**src/rtl/lc3b_pkg.sv**
```systemverilog
// Shared LC-3b decode constants: opcodes, control-store field encodings and the
// control-store ROM used by the DE stage.
package lc3b_pkg;

  localparam int DATA_W = 16;
  localparam int NREG   = 8;
  localparam int IDX_W  = 3;
  localparam int CS_W   = 20;

  localparam logic [2:0] RESET_CC = 3'b010;

  localparam logic [3:0] OP_BR   = 4'b0000;
  localparam logic [3:0] OP_ADD  = 4'b0001;
  localparam logic [3:0] OP_LDB  = 4'b0010;
  localparam logic [3:0] OP_STB  = 4'b0011;
  localparam logic [3:0] OP_JSR  = 4'b0100;
  localparam logic [3:0] OP_AND  = 4'b0101;
  localparam logic [3:0] OP_LDW  = 4'b0110;
  localparam logic [3:0] OP_STW  = 4'b0111;
  localparam logic [3:0] OP_RTI  = 4'b1000;
  localparam logic [3:0] OP_XOR  = 4'b1001;
  localparam logic [3:0] OP_JMP  = 4'b1100;
  localparam logic [3:0] OP_SHF  = 4'b1101;
  localparam logic [3:0] OP_LEA  = 4'b1110;
  localparam logic [3:0] OP_TRAP = 4'b1111;

  // Control-store field masks; multi-bit fields list each encoding.
  localparam logic [CS_W-1:0] CS_LD_REG     = 20'h00001;
  localparam logic [CS_W-1:0] CS_LD_CC      = 20'h00002;
  localparam logic [CS_W-1:0] CS_SIZE_WORD  = 20'h00004;
  localparam logic [CS_W-1:0] CS_DCACHE_EN  = 20'h00008;
  localparam logic [CS_W-1:0] CS_DCACHE_RW  = 20'h00010;
  localparam logic [CS_W-1:0] CS_BR_OP      = 20'h00020;
  localparam logic [CS_W-1:0] CS_UNCOND_OP  = 20'h00040;
  localparam logic [CS_W-1:0] CS_TRAP_OP    = 20'h00080;
  localparam logic [CS_W-1:0] CS_ADDR1_BASE = 20'h00100;
  localparam logic [CS_W-1:0] CS_ADDR2_OFF6 = 20'h00200;
  localparam logic [CS_W-1:0] CS_ADDR2_OFF9 = 20'h00400;
  localparam logic [CS_W-1:0] CS_ADDR2_OF11 = 20'h00600;
  localparam logic [CS_W-1:0] CS_LSHF1      = 20'h00800;
  localparam logic [CS_W-1:0] CS_ALUK_AND   = 20'h01000;
  localparam logic [CS_W-1:0] CS_ALUK_XOR   = 20'h02000;
  localparam logic [CS_W-1:0] CS_RES_SHF    = 20'h04000;
  localparam logic [CS_W-1:0] CS_DRV_MEM    = 20'h08000;
  localparam logic [CS_W-1:0] CS_DRV_ADDR   = 20'h10000;
  localparam logic [CS_W-1:0] CS_DRV_NPC    = 20'h18000;

  // Indexed by {opcode, ir[11]}; ir[11] only matters for JSR vs JSRR.
  function automatic logic [CS_W-1:0] cs_rom(input logic [4:0] idx);
    logic [CS_W-1:0] w;
    w = '0;
    case (idx[4:1])
      OP_BR:   w = CS_BR_OP | CS_ADDR2_OFF9 | CS_LSHF1;
      OP_ADD:  w = CS_LD_REG | CS_LD_CC;
      OP_LDB:  w = CS_LD_REG | CS_LD_CC | CS_DCACHE_EN | CS_ADDR1_BASE | CS_ADDR2_OFF6 | CS_DRV_MEM;
      OP_STB:  w = CS_DCACHE_EN | CS_DCACHE_RW | CS_ADDR1_BASE | CS_ADDR2_OFF6;
      OP_JSR:  w = idx[0] ? (CS_LD_REG | CS_UNCOND_OP | CS_ADDR2_OF11 | CS_LSHF1 | CS_DRV_NPC)
                          : (CS_LD_REG | CS_UNCOND_OP | CS_ADDR1_BASE | CS_DRV_NPC);
      OP_AND:  w = CS_LD_REG | CS_LD_CC | CS_ALUK_AND;
      OP_LDW:  w = CS_LD_REG | CS_LD_CC | CS_SIZE_WORD | CS_DCACHE_EN | CS_ADDR1_BASE
                 | CS_ADDR2_OFF6 | CS_LSHF1 | CS_DRV_MEM;
      OP_STW:  w = CS_SIZE_WORD | CS_DCACHE_EN | CS_DCACHE_RW | CS_ADDR1_BASE | CS_ADDR2_OFF6 | CS_LSHF1;
      OP_XOR:  w = CS_LD_REG | CS_LD_CC | CS_ALUK_XOR;
      OP_JMP:  w = CS_UNCOND_OP | CS_ADDR1_BASE;
      OP_SHF:  w = CS_LD_REG | CS_LD_CC | CS_RES_SHF;
      OP_LEA:  w = CS_LD_REG | CS_ADDR2_OFF9 | CS_LSHF1 | CS_DRV_ADDR;
      OP_TRAP: w = CS_LD_REG | CS_TRAP_OP | CS_DRV_NPC;
      default: w = '0;
    endcase
    return w;
  endfunction

endpackage

```
**src/rtl/decode_stage_reg_file.sv**
```systemverilog
// 2-read/1-write register file with synchronous write and write-through reads,
// so a value retiring from SR is visible to DE in the same cycle.
module reg_file_2r1w
  import lc3b_pkg::*;
(
  input  logic              i_clk,
  input  logic              i_rst,
  input  logic              i_we,
  input  logic [IDX_W-1:0]  i_waddr,
  input  logic [DATA_W-1:0] i_wdata,
  input  logic [IDX_W-1:0]  i_raddr_a,
  input  logic [IDX_W-1:0]  i_raddr_b,
  output logic [DATA_W-1:0] o_rdata_a,
  output logic [DATA_W-1:0] o_rdata_b
);

  logic [DATA_W-1:0] r_mem [NREG];

  always_ff @(posedge i_clk) begin
    if (i_rst) begin
      for (int i = 0; i < NREG; i++) r_mem[i] <= '0;
    end else if (i_we) begin
      r_mem[i_waddr] <= i_wdata;
    end
  end

  always_comb begin
    o_rdata_a = (i_we && i_waddr == i_raddr_a) ? i_wdata : r_mem[i_raddr_a];
    o_rdata_b = (i_we && i_waddr == i_raddr_b) ? i_wdata : r_mem[i_raddr_b];
  end

endmodule

```
**src/rtl/decode_stage.sv**
```systemverilog
// LC-3b DE stage: register/CC read with SR bypass, control-store decode,
// AGEX/MEM hazard detection and the DE->AGEX pipeline latch.
module decode_stage
  import lc3b_pkg::*;
(
  input  logic              clk,
  input  logic              rst,
  input  logic [15:0]       de_npc,
  input  logic [15:0]       de_ir,
  input  logic              de_v,
  input  logic              mem_stall,
  input  logic              v_agex_ld_reg,
  input  logic [2:0]        agex_drid_in,
  input  logic              v_agex_ld_cc,
  input  logic              v_mem_ld_reg,
  input  logic [2:0]        mem_drid,
  input  logic              v_mem_ld_cc,
  input  logic              v_sr_ld_reg,
  input  logic [2:0]        sr_drid,
  input  logic [15:0]       sr_data,
  input  logic              v_sr_ld_cc,
  input  logic [2:0]        sr_cc,
  output logic              dep_stall,
  output logic              v_de_br_stall,
  output logic [15:0]       agex_npc,
  output logic [15:0]       agex_ir,
  output logic [15:0]       agex_sr1,
  output logic [15:0]       agex_sr2,
  output logic [2:0]        agex_cc,
  output logic [2:0]        agex_drid,
  output logic [CS_W-1:0]   agex_cs,
  output logic              agex_v
);

  logic [3:0]        w_opcode;
  logic              w_is_store;
  logic [IDX_W-1:0]  w_sr1_idx;
  logic [IDX_W-1:0]  w_sr2_idx;
  logic [IDX_W-1:0]  w_drid;
  logic              w_need_sr1;
  logic              w_need_sr2;
  logic              w_haz_agex;
  logic              w_haz_mem;
  logic              w_haz_cc;
  logic              w_dep_stall;
  logic              w_ld_agex;
  logic [DATA_W-1:0] w_sr1_data;
  logic [DATA_W-1:0] w_sr2_data;
  logic [2:0]        w_cc;

  logic [2:0]        r_cc;
  logic [15:0]       r_agex_npc;
  logic [15:0]       r_agex_ir;
  logic [15:0]       r_agex_sr1;
  logic [15:0]       r_agex_sr2;
  logic [2:0]        r_agex_cc;
  logic [2:0]        r_agex_drid;
  logic [CS_W-1:0]   r_agex_cs;
  logic              r_agex_v;

  reg_file_2r1w u_rf (
    .i_clk     (clk),
    .i_rst     (rst),
    .i_we      (v_sr_ld_reg),
    .i_waddr   (sr_drid),
    .i_wdata   (sr_data),
    .i_raddr_a (w_sr1_idx),
    .i_raddr_b (w_sr2_idx),
    .o_rdata_a (w_sr1_data),
    .o_rdata_b (w_sr2_data)
  );

  always_comb begin
    w_opcode   = de_ir[15:12];
    w_is_store = (w_opcode == OP_STB) || (w_opcode == OP_STW);
    w_sr1_idx  = de_ir[8:6];
    w_sr2_idx  = w_is_store ? de_ir[11:9] : de_ir[2:0];
    w_drid     = ((w_opcode == OP_JSR) || (w_opcode == OP_TRAP)) ? 3'd7 : de_ir[11:9];
    w_need_sr1 = 1'b0;
    case (w_opcode)
      OP_ADD, OP_AND, OP_XOR, OP_SHF, OP_LDB, OP_LDW,
      OP_STB, OP_STW, OP_JMP: w_need_sr1 = 1'b1;
      OP_JSR:                 w_need_sr1 = ~de_ir[11];
      default:                w_need_sr1 = 1'b0;
    endcase
    w_need_sr2 = w_is_store
               | (((w_opcode == OP_ADD) || (w_opcode == OP_AND) || (w_opcode == OP_XOR)) & ~de_ir[5]);
  end

  // SR-stage writers are absent here on purpose: the write-through bypass covers them.
  always_comb begin
    w_haz_agex  = v_agex_ld_reg & ((w_need_sr1 & (w_sr1_idx == agex_drid_in))
                                 | (w_need_sr2 & (w_sr2_idx == agex_drid_in)));
    w_haz_mem   = v_mem_ld_reg & ((w_need_sr1 & (w_sr1_idx == mem_drid))
                                | (w_need_sr2 & (w_sr2_idx == mem_drid)));
    w_haz_cc    = (w_opcode == OP_BR) & (v_agex_ld_cc | v_mem_ld_cc);
    w_dep_stall = de_v & (w_haz_agex | w_haz_mem | w_haz_cc);
    w_ld_agex   = ~mem_stall;
    w_cc        = v_sr_ld_cc ? sr_cc : r_cc;
  end

  always_ff @(posedge clk) begin
    if (rst) begin
      r_cc <= RESET_CC;
    end else if (v_sr_ld_cc) begin
      r_cc <= sr_cc;
    end
  end

  // A DE hazard still loads the latch, but as a bubble; mem_stall freezes everything.
  always_ff @(posedge clk) begin
    if (rst) begin
      r_agex_npc  <= '0;
      r_agex_ir   <= '0;
      r_agex_sr1  <= '0;
      r_agex_sr2  <= '0;
      r_agex_cc   <= '0;
      r_agex_drid <= '0;
      r_agex_cs   <= '0;
      r_agex_v    <= 1'b0;
    end else if (w_ld_agex) begin
      r_agex_npc  <= de_npc;
      r_agex_ir   <= de_ir;
      r_agex_sr1  <= w_sr1_data;
      r_agex_sr2  <= w_sr2_data;
      r_agex_cc   <= w_cc;
      r_agex_drid <= w_drid;
      r_agex_cs   <= cs_rom({w_opcode, de_ir[11]});
      r_agex_v    <= de_v & ~w_dep_stall;
    end
  end

  assign dep_stall     = w_dep_stall;
  assign v_de_br_stall = de_v & ((w_opcode == OP_BR) || (w_opcode == OP_JMP)
                               || (w_opcode == OP_JSR) || (w_opcode == OP_TRAP));
  assign agex_npc      = r_agex_npc;
  assign agex_ir       = r_agex_ir;
  assign agex_sr1      = r_agex_sr1;
  assign agex_sr2      = r_agex_sr2;
  assign agex_cc       = r_agex_cc;
  assign agex_drid     = r_agex_drid;
  assign agex_cs       = r_agex_cs;
  assign agex_v        = r_agex_v;

endmodule

```
**config.mk**
```make
export PLATFORM = asap7
export DESIGN_NAME = decode_stage
export DESIGN_NICKNAME = d
export VERILOG_FILES = /design/src/rtl/lc3b_pkg.sv /design/src/rtl/decode_stage_reg_file.sv /design/src/rtl/decode_stage.sv
export SDC_FILE = /design/constraint.sdc
export NUM_CORES = 1
export LEC_CHECK = 0
export BUFFER_PORTS_ARGS = -buffer_cell BUFx2_ASAP7_75t_R
export CORE_UTILIZATION = 50
export CORNER = WC
export CTS_BUF_LIST = BUFx2_ASAP7_75t_R BUFx4_ASAP7_75t_R BUFx8_ASAP7_75t_R
export CTS_CLUSTER_DIAMETER = 40
export DETAILED_ROUTE_END_ITERATION = 8
export PLACE_DENSITY = 0.68
export SYNTH_ARGS = -nofsm -noshare
export SYNTH_HDL_FRONTEND = slang
export SYNTH_HIERARCHICAL = 1
export SYNTH_MINIMUM_KEEP_SIZE = 0
export SYNTH_SLANG_ARGS = --single-unit
```
**constraint.sdc**
```tcl
# times in ps, capacitances in fF
create_clock -name clk -period 820 [get_ports clk]
set_input_delay 0 -clock clk [delete_from_list [all_inputs] [get_ports clk]]
set_output_delay 0 -clock clk [all_outputs]
set_load 3 [all_outputs]
```
==> Word-level counts from Yosys, hierarchy flattened <==
Memory sizes are Yosys's and may differ from the RTL's. A register that Yosys moved wholly into a read port is not among the register bits.
Cells that the tools add are included.
{ "word_totals": {"in_bits": 70, "rom_bits": 0, "ram_bits": 128, "latchBits": 0, "memories": 1, "output_inout_bits": 93, "regBits": 62} }
{ "op_classes": {"order_cmp": 0, "n_mul": 0, "muxes": 14, "shifts": 0, "bitwise": 20, "reduce_logical": 12, "n_div": 0, "eq_ne": 16, "n_addsub": 0} }
{ "memory_table": {"columns": ["memory", "words", "width", "read_ports", "rd_clocked_by_memory_dff", "wr", "line_no", "text"], "rows": [
  ["u_rf.r_mem", 8, 16, 2, 2, 8, "decode_stage_reg_file.sv:17", "logic [DATA_W-1:0] r_mem [NREG];"]
]} }
{ "op_table": {"columns": ["op", "n"], "rows": [
  ["case mux 17 bit (13 select lines)", 1],
  ["equality test 4 bit (second input constant)", 5],
  ["equality test 4 x 3 -> 1 bit (second input constant)", 4],
  ["two-way mux 16 bit", 1],
  ["OR reduction 16 bit", 1],
  ["equality test 3 bit", 4],
  ["two-way mux 12 bit", 1],
  ["two-way mux 3 bit", 4],
  ["bitwise AND 1 bit", 11],
  ["OR reduction 9 bit", 1],
  ["equality test 4 x 2 -> 1 bit (second input constant)", 2],
  ["logical OR 1 bit", 7],
  ["two-way mux 1 bit", 6],
  ["OR 1 bit", 6],
  ["equality test 4 x 1 -> 1 bit (second input constant)", 1],
  ["zero test 4 bit", 1],
  ["inverter 1 bit", 3],
  ["zero test 1 bit", 2],
  ["case mux 1 bit (2 select lines)", 1]
]} }

==> Logic depth before layout (Yosys ltp) <==
Gate-level depths: netlist of run 1.
{ "depth": {"depth_word": 13, "ltp_mapped": 14, "ltp_nobuf": 9} }

==> Cells and area by module <==
Netlist of run 1, hierarchy kept.
{ "modules_own_cells": {"columns": ["module", "cells_each", "area_per_inst_um2", "seq_area_each_um2", "n_inst"], "rows": [
  ["reg_file_2r1w", 1008, 127.313, 37.325, 1],
  ["decode_stage", 568, 67.199, 26.536, 1]
]} }

==> Least setup slack after synthesis of run 1 <==
Ideal clock, no wire load.
{ "synth_timing": {"path_type": "in2reg", "start": "input de_ir[12]", "end": "register r_agex_sr2[11], in the netlist agex_sr2[11], read port of u_rf.r_mem", "slack_ps": 315.7, "t_arrival_ps": 476.7, "path_buffers": 5, "cell_stages": 14, "t_required_ps": 792.4, "path_cell_list": "BUFx6f > AND2x4 > AND3x1 > AO21x1 > BUFx6f > BUFx6f > XNOR2x1 > AND4x2 > BUFx6f > AND2x2 > AO31x2 > OR2x2 > OA211x2 > BUFx2"} }
{ "synth_via": {"elab_chain_len": 3} }
{ "synth_rtl": {"columns": ["element", "line_no", "text"], "rows": [
  ["start, declared", "decode_stage.sv:9", "input logic [15:0] de_ir,"],
  ["equality test 4 x 2 -> 1 bit / equality test 4 x 3 -> 1 bit (equally long branches)", "decode_stage.sv:75", "w_is_store = (w_opcode == OP_STB) || (w_opcode == OP_STW);"],
  ["logical OR 1 bit *", "decode_stage.sv:75", null],
  ["two-way mux 3 bit *", "decode_stage.sv:77", "w_sr2_idx = w_is_store ? de_ir[11:9] : de_ir[2:0];"],
  ["named net w_sr2_idx[2]", "decode_stage.sv:38", "logic [IDX_W-1:0] w_sr2_idx;"],
  ["end, declared", "decode_stage.sv:55", "logic [15:0] r_agex_sr2;"]
]} }
Mark *: on every way through the listed nets, which the timed path passes. The rest lies on a longest branch.
A chain may end at the register's enable or synchronous reset.

==> Worst setup path after layout of run 1 <==
{ "layout_timing": {"start": "input de_ir[15]", "end": "output dep_stall"} }
{ "layout_via": {"elab_chain_len": 11} }
{ "layout_rtl": {"columns": ["element", "line_no", "text"], "rows": [
  ["branches (longest 9 deep; another with OR reduction 9 bit)", null, null],
  ["OR 1 bit *", "decode_stage.sv:97", "w_dep_stall = de_v & (w_haz_agex | w_haz_mem | w_haz_cc);"],
  ["bitwise AND 1 bit *", "decode_stage.sv:97", null],
  ["end, declared", "decode_stage.sv:23", "output logic dep_stall,"]
]} }
Every way passes the cells marked *.

==> results of run 1 <==
cells by family after synthesis:
logic type,count (synthesis),synth area share
flip-flops,219,0.328
AND/OR/NAND/NOR,371,0.172
other,1,0.000225
AO/OA/AOI/OAI,545,0.337
buffers and inverters,426,0.151
XOR/XNOR,14,0.0119
worst max-delay path: stages:
cell and delay [ps]:
BUFx2 19, BUFx2 24, BUFx2 67, INVx2 64
NAND2x1 47, AO21x1 102, BUFx2 88, XNOR2x1 44
AO211x2 50, AND2x4 29, BUFx2 33
routing by layer:
layer / GRT usage / wire, microns / part of all wire
M5: 0.0190 / 97 / 0.021
M7: 0 / 0 / 0
M4: 0.0281 / 497 / 0.11
M3: 0.234 / 2240 / 0.48
M2: 0.284 / 1870 / 0.40
M6: 0 / 0 / 0
synth_stat cells, types with 2 or more instances:
cell / count / area (sq um)
AND2x2: 54 / 4.72
AND2x4: 2 / 0.292
AND3x1: 9 / 0.787
AND4x1: 5 / 0.510
AND4x2: 2 / 0.233
AO211x2: 3 / 0.700
AO21x1: 20 / 1.75
AO31x2: 32 / 7.46
AO32x1: 5 / 0.583
AOI211x1: 6 / 1.05
AOI21x1: 7 / 0.816
AOI22x1: 2 / 0.292
BUFx12f: 11 / 2.89
BUFx2: 149 / 10.9
BUFx3: 26 / 2.27
BUFx4f: 4 / 0.467
BUFx5: 11 / 1.28
BUFx6f: 16 / 2.33
DFFHQNx1: 219 / 63.9
INVx1: 207 / 9.05
NAND2x1: 140 / 12.2
NAND3x2: 2 / 0.583
NOR2x1: 12 / 1.05
OA211x2: 196 / 22.9
OA21x2: 138 / 14.1
OAI21x1: 131 / 15.3
OR2x2: 62 / 5.42
OR2x4: 2 / 0.233
OR3x1: 69 / 6.04
OR4x1: 5 / 0.510
OR5x1: 6 / 0.700
XNOR2x1: 5 / 0.875
XNOR2x2: 8 / 1.28
cell type report:
class / count / area share
clock buffers: 43 / 0.0311
clock inverters: 9 / 0.00420
inverters: 209 / 0.0424
multi-input cells: 930 / 0.464
flip-flops and latches: 219 / 0.292
well taps: 144 / 0.0192
tie cells: 3 / 0.000600
repair buffers: 432 / 0.147
stage by stage:
stage                util  worst slack, ps  power [mW]  cells  area [sq um]
floorplan               -              316       0.398   1578           195
global placement    0.504              173       0.413   1690           193
detailed placement  0.504              165       0.414   1690           193
CTS                 0.572              251       0.644   1987           218
global route        0.572              228       0.663   1989           219
finish              0.572              241       0.645   1989           219
repair_timing:
action                                  in CTS  in global routing
hold endpoints to repair                   205                  2
hold buffers                               245                  2
endpoints found under the setup margin       0                  0
final timing paths:
check / start / end / slack, ps / cells after the start
hold reg to reg: u_rf/r_mem[0][9] / u_rf/r_mem[0][9] / 100 / 2
hold / removal: v_mem_ld_cc / agex_v / 5 / 7
setup / recovery: de_ir[15] / dep_stall / 241 / 11
setup reg to reg: u_rf/r_mem[7][3] / agex_sr1[3] / 443 / 6
state kept, by name (all words and copies together) (netlist names), 3 cells and up:
register / count
r_cc: 3
agex_cs: 17
agex_drid: 3
u_rf/r_mem: 128
agex_sr1: 16
agex_npc: 16
agex_cc: 3
agex_sr2: 16
agex_ir: 16
power by group through the flow:
stage	Clock, mW	Sequential [mW]	Combinational, mW
floorplan	0	0.281	0.117
global placement	0	0.282	0.131
detailed placement	0	0.282	0.131
CTS	0.222	0.274	0.148
global route	0.232	0.275	0.156
finish	0.222	0.274	0.149
==> flow_metrics.tcl, run 1 <==
set metrics [dict create \
    seqCellArea_sq_um 63.9 \
    cts_tree "done" \
    core_sq_um 382 \
    cts_buffers 28 \
    fmax_ghz 1.73 \
    crit_required_ps 820 \
    cap_violations 0 \
    cts-htree-levels 1 \
    setup_viol_count_final 0 \
    clockBufferDepth 3 \
    drtPass1Iterations 6 \
    dp_hpwl_microns 2980 \
    drtAntennaViolNets 0 \
    drive_gt1_frac 0.539 \
    setup_tns_ps 0 \
    ys_types 43 \
    async_reset_ff_frac 0 \
    clock_skew_ps 13.4 \
    max-vdd-ir-drop_mv 1.19 \
    fp.dieH_microns 21.7 \
    via_count 14720 \
    yosysWarnings 33 \
    wl_per_cell_microns 2.36 \
    rows 72 \
    clkTransAtPathRegs_ps 24 \
    detail_route.vias_per_cell 7.40 \
    critPathArrivalTime_ps 579 \
    grt_pass1_wl_microns 7150 \
    synth-seq-cells 219 \
    avgSynthCellArea_sq_um 0.123 \
    wl_microns 4700 \
    hold_class "in2reg" \
    end_kind "primary output" \
    multi_input_area_sq_um 101 \
    cp_max_fo 17 \
    p_seq_frac 0.425 \
    clk_latency_ps 156 \
    tightestPinTransition_ps 253 \
    startpoint_type "input pin" \
    fillerInstances 1912 \
    gp_congestion 0.568 \
    power_density_nw_per_um2 2950 \
    syn_inst 1576 \
    dieArea_sq_um 472 \
    portBuffers 159 \
    slew_viol_final 0 \
    p_sw_mw 0.175 \
    grt_setup_unrepaired "no" \
    antenna_cells 0 \
    final_cell_mix "BUFx2, DFFHQNx1, INVx1" \
    postCtsSetupBuffers 0 \
    layout_commonest_cell "BUFx2" \
    share_comb_of_total_power 0.231 \
    grt_pass1_vias 13103 \
    path_class "in2out" \
    cts_root_buf "BUFx4" \
    status "completed" \
    initial_core_util 0.509 \
    clock_sinks 219 \
    min_period_over_period 0.706 \
    power_leakage_nw 2910 \
    area_delta_synth_final_pct 12.4 \
    nets 1893 \
    grt_max_degree 70 \
    die_w_microns 21.7 \
    slew-limit-headroom 0.210 \
    switching_share 0.272 \
    p_int_mw 0.467 \
    p_clk_frac 0.344 \
    synth_area_sq_um 195 \
    min_period_ps 579 \
    hold_slack_ps 5.38 \
    synthFlopType "DFFHQNx1" \
    grt-ovfl-total 0 \
    drc 0 \
    ioPinCount 163 \
    hold_viol 0 \
    drtIter0Drc 262 \
    grt_usage 0.117 \
    seq_area_frac_synth 0.328 \
]
Power figures use the tool's default switching activity.
==> inputs of run 2 (changes only) <==
clock period = 570 ps   (was 820 ps; I/O delays follow)
==> run 2 against run 1 <==
Net effect: routed wire length grew 0.32%; combinational power up 44%; worst hold slack improved by 6.6 ps; count of clock-buffer cells in the layout did not move; final cell count is 0.20% higher; global-route usage increased by 0.12 points; die area unchanged; clock skew grew 0.27 ps; total power rose by 41%; sequential share of layout area about the same; largest cell class unchanged.
==> flow_metrics.tcl, run 2 (synthesized netlist as in run 1, its figures left out) <==
set metrics [dict create \
    fp.dieH_microns 21.7 \
    detail_route.vias_per_cell 7.43 \
    postCtsSetupBuffers 0 \
    setup_tns_ps 0 \
    hold_class "in2reg" \
    clock_sinks 219 \
    grt_pass1_wl_microns 7240 \
    cts_root_buf "BUFx4" \
    clkTransAtPathRegs_ps 24 \
    wl_microns 4720 \
    drc 0 \
    setup_viol_count_final 0 \
    grt_pass1_vias 13210 \
    clock_skew_ps 13.6 \
    crit_required_ps 570 \
    p_int_mw 0.660 \
    layout_commonest_cell "BUFx2" \
    status "completed" \
    drtPass1Iterations 4 \
    power_density_nw_per_um2 4150 \
    startpoint_type "input pin" \
    critPathArrivalTime_ps 478 \
    wl_per_cell_microns 2.37 \
    ioPinCount 163 \
    crit_slowest_cell "BUFx2" \
    setup_slack_ps 91.9 \
    slew_viol_final 0 \
    grt_setup_unrepaired "no" \
    grt-ovfl-total 0 \
    path_common_cell "BUFx2" \
    max-vdd-ir-drop_mv 1.82 \
    fin_total_pwr_mw 0.909 \
    cp_top_family "buffers and inverters" \
    clk_latency_ps 152 \
    via_count 14808 \
    drtIter0Drc 295 \
    min_period_over_period 0.839 \
    switching_share 0.271 \
    clockBufferDepth 3 \
    cts-htree-levels 1 \
    cts_tree "done" \
    p_sw_mw 0.246 \
    dieArea_sq_um 472 \
    r2r_slack_ps 193 \
    min_period_ps 478 \
    cp_max_fo 17 \
    hold_viol 0 \
    power_leakage_nw 2920 \
    core_sq_um 382 \
    drive_gt1_frac 0.539 \
    largest-register "u_rf/r_mem" \
    dp_hpwl_microns 2930 \
    grt_max_degree 77 \
    critPathMaxStageDelay_ps 90 \
    antenna_cells 0 \
    die_w_microns 21.7 \
    crit_chain "BUFx2 -> BUFx2 -> BUFx2 -> INVx2 -> AND3x1 -> AO21x1 -> BUFx2 -> XNOR2x1 -> AO211x2 -> AND2x4 -> BUFx2" \
    fillerInstances 1980 \
    tightestPinTransition_ps 280 \
    largest_register_ffs 128 \
    p_seq_frac 0.434 \
    area_delta_synth_final_pct 12.5 \
    p_clk_frac 0.330 \
    gp_congestion 0.570 \
    crit_buf_inv 6 \
    fmax_ghz 2.09 \
    nets 1901 \
    hold_slack_ps 12.0 \
    final_cell_mix "BUFx2, DFFHQNx1, INVx1" \
    portBuffers 159 \
    drtAntennaViolNets 0 \
    end_kind "primary output" \
    grt_usage 0.118 \
    pre_cts_slack_ps 55.2 \
    slew-limit-headroom 0.125 \
    initial_core_util 0.509 \
    cts_buffers 27 \
    rows 72 \
    path_class "in2out" \
    share_comb_of_total_power 0.236 \
    cap_violations 0 \
]
## run 2: cell count changes in the layout (fill, tap and decap cells not counted)
cell / change
INVx2: -5
BUFx8: -4
INVx4: -1
BUFx5: -1
BUFx6f: +7
INVx3: +1
CKINVDCx6p67: -1
BUFx2: -4
INVx1: +1
BUFx3: +11
## run 2: final cells by class
cell class | count | area (sq um) | area share
multi-input combinational | 930 | 101 | 0.463
sequential | 219 | 63.9 | 0.292
tap | 144 | 4.20 | 0.0192
tie | 3 | 0.131 | 0.000600
inverter | 209 | 9.24 | 0.0422
clock inverter | 4 | 0.321 | 0.00147
clock buffer | 43 | 6.49 | 0.0297
timing repair buffer | 441 | 33.2 | 0.152
## run 2: tightest hold or removal path: stages
cell and delay, ps:
BUFx2 19, OR2x2 25, AO32x1 36, AO211x2 38
BUFx2 27, OAI21x1 12, BUFx2 26
## run 2: power groups by stage
stage | sequential [mW] | clock [mW] | combinational (mW)
floorplan | 0.405 | 0 | 0.167
global placement | 0.406 | 0 | 0.189
detailed placement | 0.406 | 0 | 0.190
CTS | 0.394 | 0.300 | 0.213
global route | 0.395 | 0.314 | 0.224
finish | 0.394 | 0.300 | 0.215
## run 2: layer usage
metal	up-vias	routed length, microns	track usage
M6	0	0	0
M2	8099	1870	0.284
M5	0	111	0.0212
M4	118	483	0.0307
M1	5740	-	-
M7	-	0	0
M3	851	2250	0.236
## run 2: per-stage QoR
step           cells  utilization  instance area, sq um
6_report        1993        0.573                   219
5_1_grt         1993        0.573                   219
4_1_cts         1991        0.572                   219
3_5_place_dp    1701        0.508                   194
3_3_place_gp    1701        0.508                   194
2_1_floorplan   1578            -                   195
## run 2: final timing paths
| kind | startpoint | endpoint | cells after the start |
|---|---|---|---|
| max | de_ir[15] | dep_stall | 11 |
| min | v_mem_ld_cc | agex_v | 7 |
| max reg2reg | u_rf/r_mem[7][6] | agex_sr1[6] | 6 |
| min reg2reg | agex_cs[9] | agex_cs[9] | 2 |
## run 2: what timing repair did
item,in CTS,in global routing
hold buffers,243,2
endpoints found under the setup margin,0,0
hold endpoints to repair,186,2
==> inputs of run 3 (changes only) <==
ABC_AREA = 1   (was not set)
PLACE_DENSITY = 0.69   (was 0.68)
clock period = 460 ps   (was 570 ps; I/O delays follow)
==> run 3 against run 2 <==
Net effect: first-iteration DRC count is 31% lower; combinational power is 30% higher; largest power group unchanged; critical path type unchanged; area after synthesis is 7.3% lower; die area is 6.6% lower; highest routed layer unchanged; worst setup slack worse by 67 ps.
==> flow_metrics.tcl, run 3 <==
set metrics [dict create \
    portBuffers 159 \
    grt_pass1_wl_microns 7400 \
    grt_usage 0.133 \
    fillerInstances 1785 \
    async_reset_ff_frac 0 \
    min_period_ps 435 \
    multi_input_area_sq_um 100 \
    grt_pass1_vias 13312 \
    drtIter0Drc 203 \
    cts_tree "done" \
    via_count 14383 \
    wl_per_cell_microns 2.48 \
    power_density_nw_per_um2 5160 \
    power_leakage_nw 2600 \
    synth_top_area_share 0.354 \
    layout_commonest_cell "BUFx2" \
    switching_share 0.289 \
    wl_m4_microns 547 \
    crit_required_ps 460 \
    hold_class "in2reg" \
    ioPinCount 163 \
    share_comb_of_total_power 0.248 \
    slew_viol_final 0 \
    cts_buffers 28 \
    hold_viol 0 \
    m2Wirelength_microns 1740 \
    critPathArrivalTime_ps 435 \
    path_class "in2out" \
    ys_types 32 \
    grt-ovfl-total 0 \
    yosys.area.top_type "DFFHQNx1" \
    clk_latency_ps 150 \
    status "completed" \
    cp_max_fo 16 \
    p_seq_frac 0.426 \
    rows 70 \
    cts_root_buf "BUFx4" \
    syn_inst 1396 \
    antenna_cells 0 \
    startpoint_type "input pin" \
    slew-limit-headroom 0.378 \
    synthTopCellsByArea "DFFHQNx1, OAI22x1, AOI21x1" \
    clock_sinks 219 \
    cts-htree-levels 1 \
    drtAntennaViolNets 0 \
    max-vdd-ir-drop_mv 2.03 \
    min_period_over_period 0.946 \
    tightestPinTransition_ps 199 \
    fp.dieH_microns 21.0 \
    stdcell_count 1940 \
    synth_most_common_cell "DFFHQNx1" \
    dieArea_sq_um 441 \
    p_clk_frac 0.326 \
    cap_violations 0 \
    area_delta_synth_final_pct 20.8 \
    drive_gt1_frac 0.417 \
    grt_max_degree 56 \
    dp_hpwl_microns 3070 \
    avgSynthCellArea_sq_um 0.129 \
    dp_cells 1650 \
    largest_register_ffs 128 \
    initial_core_util 0.503 \
    seq_area_frac_synth 0.354 \
    p_sw_mw 0.325 \
    clock_skew_ps 14.2 \
    nets 1854 \
    drc 0 \
    wl_m3_microns 2370 \
    end_kind "primary output" \
    seqCellArea_sq_um 63.9 \
    drtPass1Iterations 4 \
    synth-seq-cells 219 \
    grt_setup_unrepaired "no" \
    synthFlopType "DFFHQNx1" \
    fmax_ghz 2.30 \
    final_util 0.608 \
    gp_congestion 0.579 \
    clockBufferDepth 3 \
    detail_route.vias_per_cell 7.41 \
    p_int_mw 0.796 \
    setup_viol_count_final 0 \
    synthTopCellsByCount "DFFHQNx1, NAND2x1, INVx1" \
    final_cell_mix "BUFx2, DFFHQNx1, NAND2x1" \
    wl_microns 4820 \
    largest-register "u_rf/r_mem" \
    synth_area_sq_um 180 \
    core_sq_um 358 \
    yosysWarnings 33 \
    die_w_microns 21.0 \
    clkTransAtPathRegs_ps 23 \
]
[run 3: area by class of cell]
type	count	area share
multi-input combinational	911	0.459
sequential	219	0.293
timing repair buffer	467	0.165
inverter	154	0.0325
clock buffer	43	0.0298
tap	140	0.0187
clock inverter	3	0.00114
tie	3	0.000602
[run 3: cells by family after synthesis]
logic type      share of synthesized area
compound gates                      0.390
xor+xnor                          0.00890
buf+inv                            0.0917
flops                               0.354
other cells                      0.000243
simple gates                        0.155
[run 3: metal layers]
metal / global-route usage / vias up / part of all wire
M1: - / 5472 / -
M2: 0.312 / 7821 / 0.36
M3: 0.275 / 935 / 0.49
M4: 0.0287 / 155 / 0.11
M5: 0.0283 / 0 / 0.033
M6: 0 / 0 / 0
M7: 0 / - / 0
[run 3: path summary, 6_finish.rpt]
check / end / slack (ps) / cells past startpoint / startpoint
max: dep_stall / 25 / 14 / de_ir[15]
min: u_rf/r_mem[4][14] / 6 / 5 / v_sr_ld_reg
max reg2reg: agex_sr1[12] / 122 / 8 / u_rf/r_mem[6][12]
min reg2reg: u_rf/r_mem[4][3] / 79 / 1 / u_rf/r_mem[4][3]
[run 3: power by group through the flow]
stage	combinational, mW	sequential, mW	clock [mW]
2_1_floorplan	0.198	0.492	0
3_3_place_gp	0.247	0.493	0
3_5_place_dp	0.248	0.493	0
4_1_cts	0.277	0.479	0.367
5_1_grt	0.291	0.480	0.382
6_report	0.279	0.479	0.366
[run 3: timing repair]
action	CTS	global route
endpoints found under the setup margin	0	1
setup buffers	0	0
gates resized for setup	0	1
hold buffers	243	1
endpoints found under the hold margin	217	1
[run 3: critical path: stages]
cell and delay [ps]:
BUFx2 24, BUFx2 34, BUFx2 31, BUFx2 39, BUFx6f 34, NOR3x2 24
NOR2x2 33, BUFx4f 55, AOI21x1 28, OAI21x1 22, OAI21x1 27, NAND2x1 24
AOI21x1 19, BUFx2 38
[run 3: stage by stage]
step	power (mW)	setup TNS (ps)	hold slack (ps)	area, sq um	setup slack (ps)
finish	1.12	0	6.39	218	24.9
global route	1.15	0	1.37	218	8.94
CTS	1.12	0	0.695	218	18.4
detailed placement	0.742	0	58.7	193	5.34
global placement	0.740	0	56.7	193	11.9
floorplan	0.690	-8.84	15.7	181	-0.961
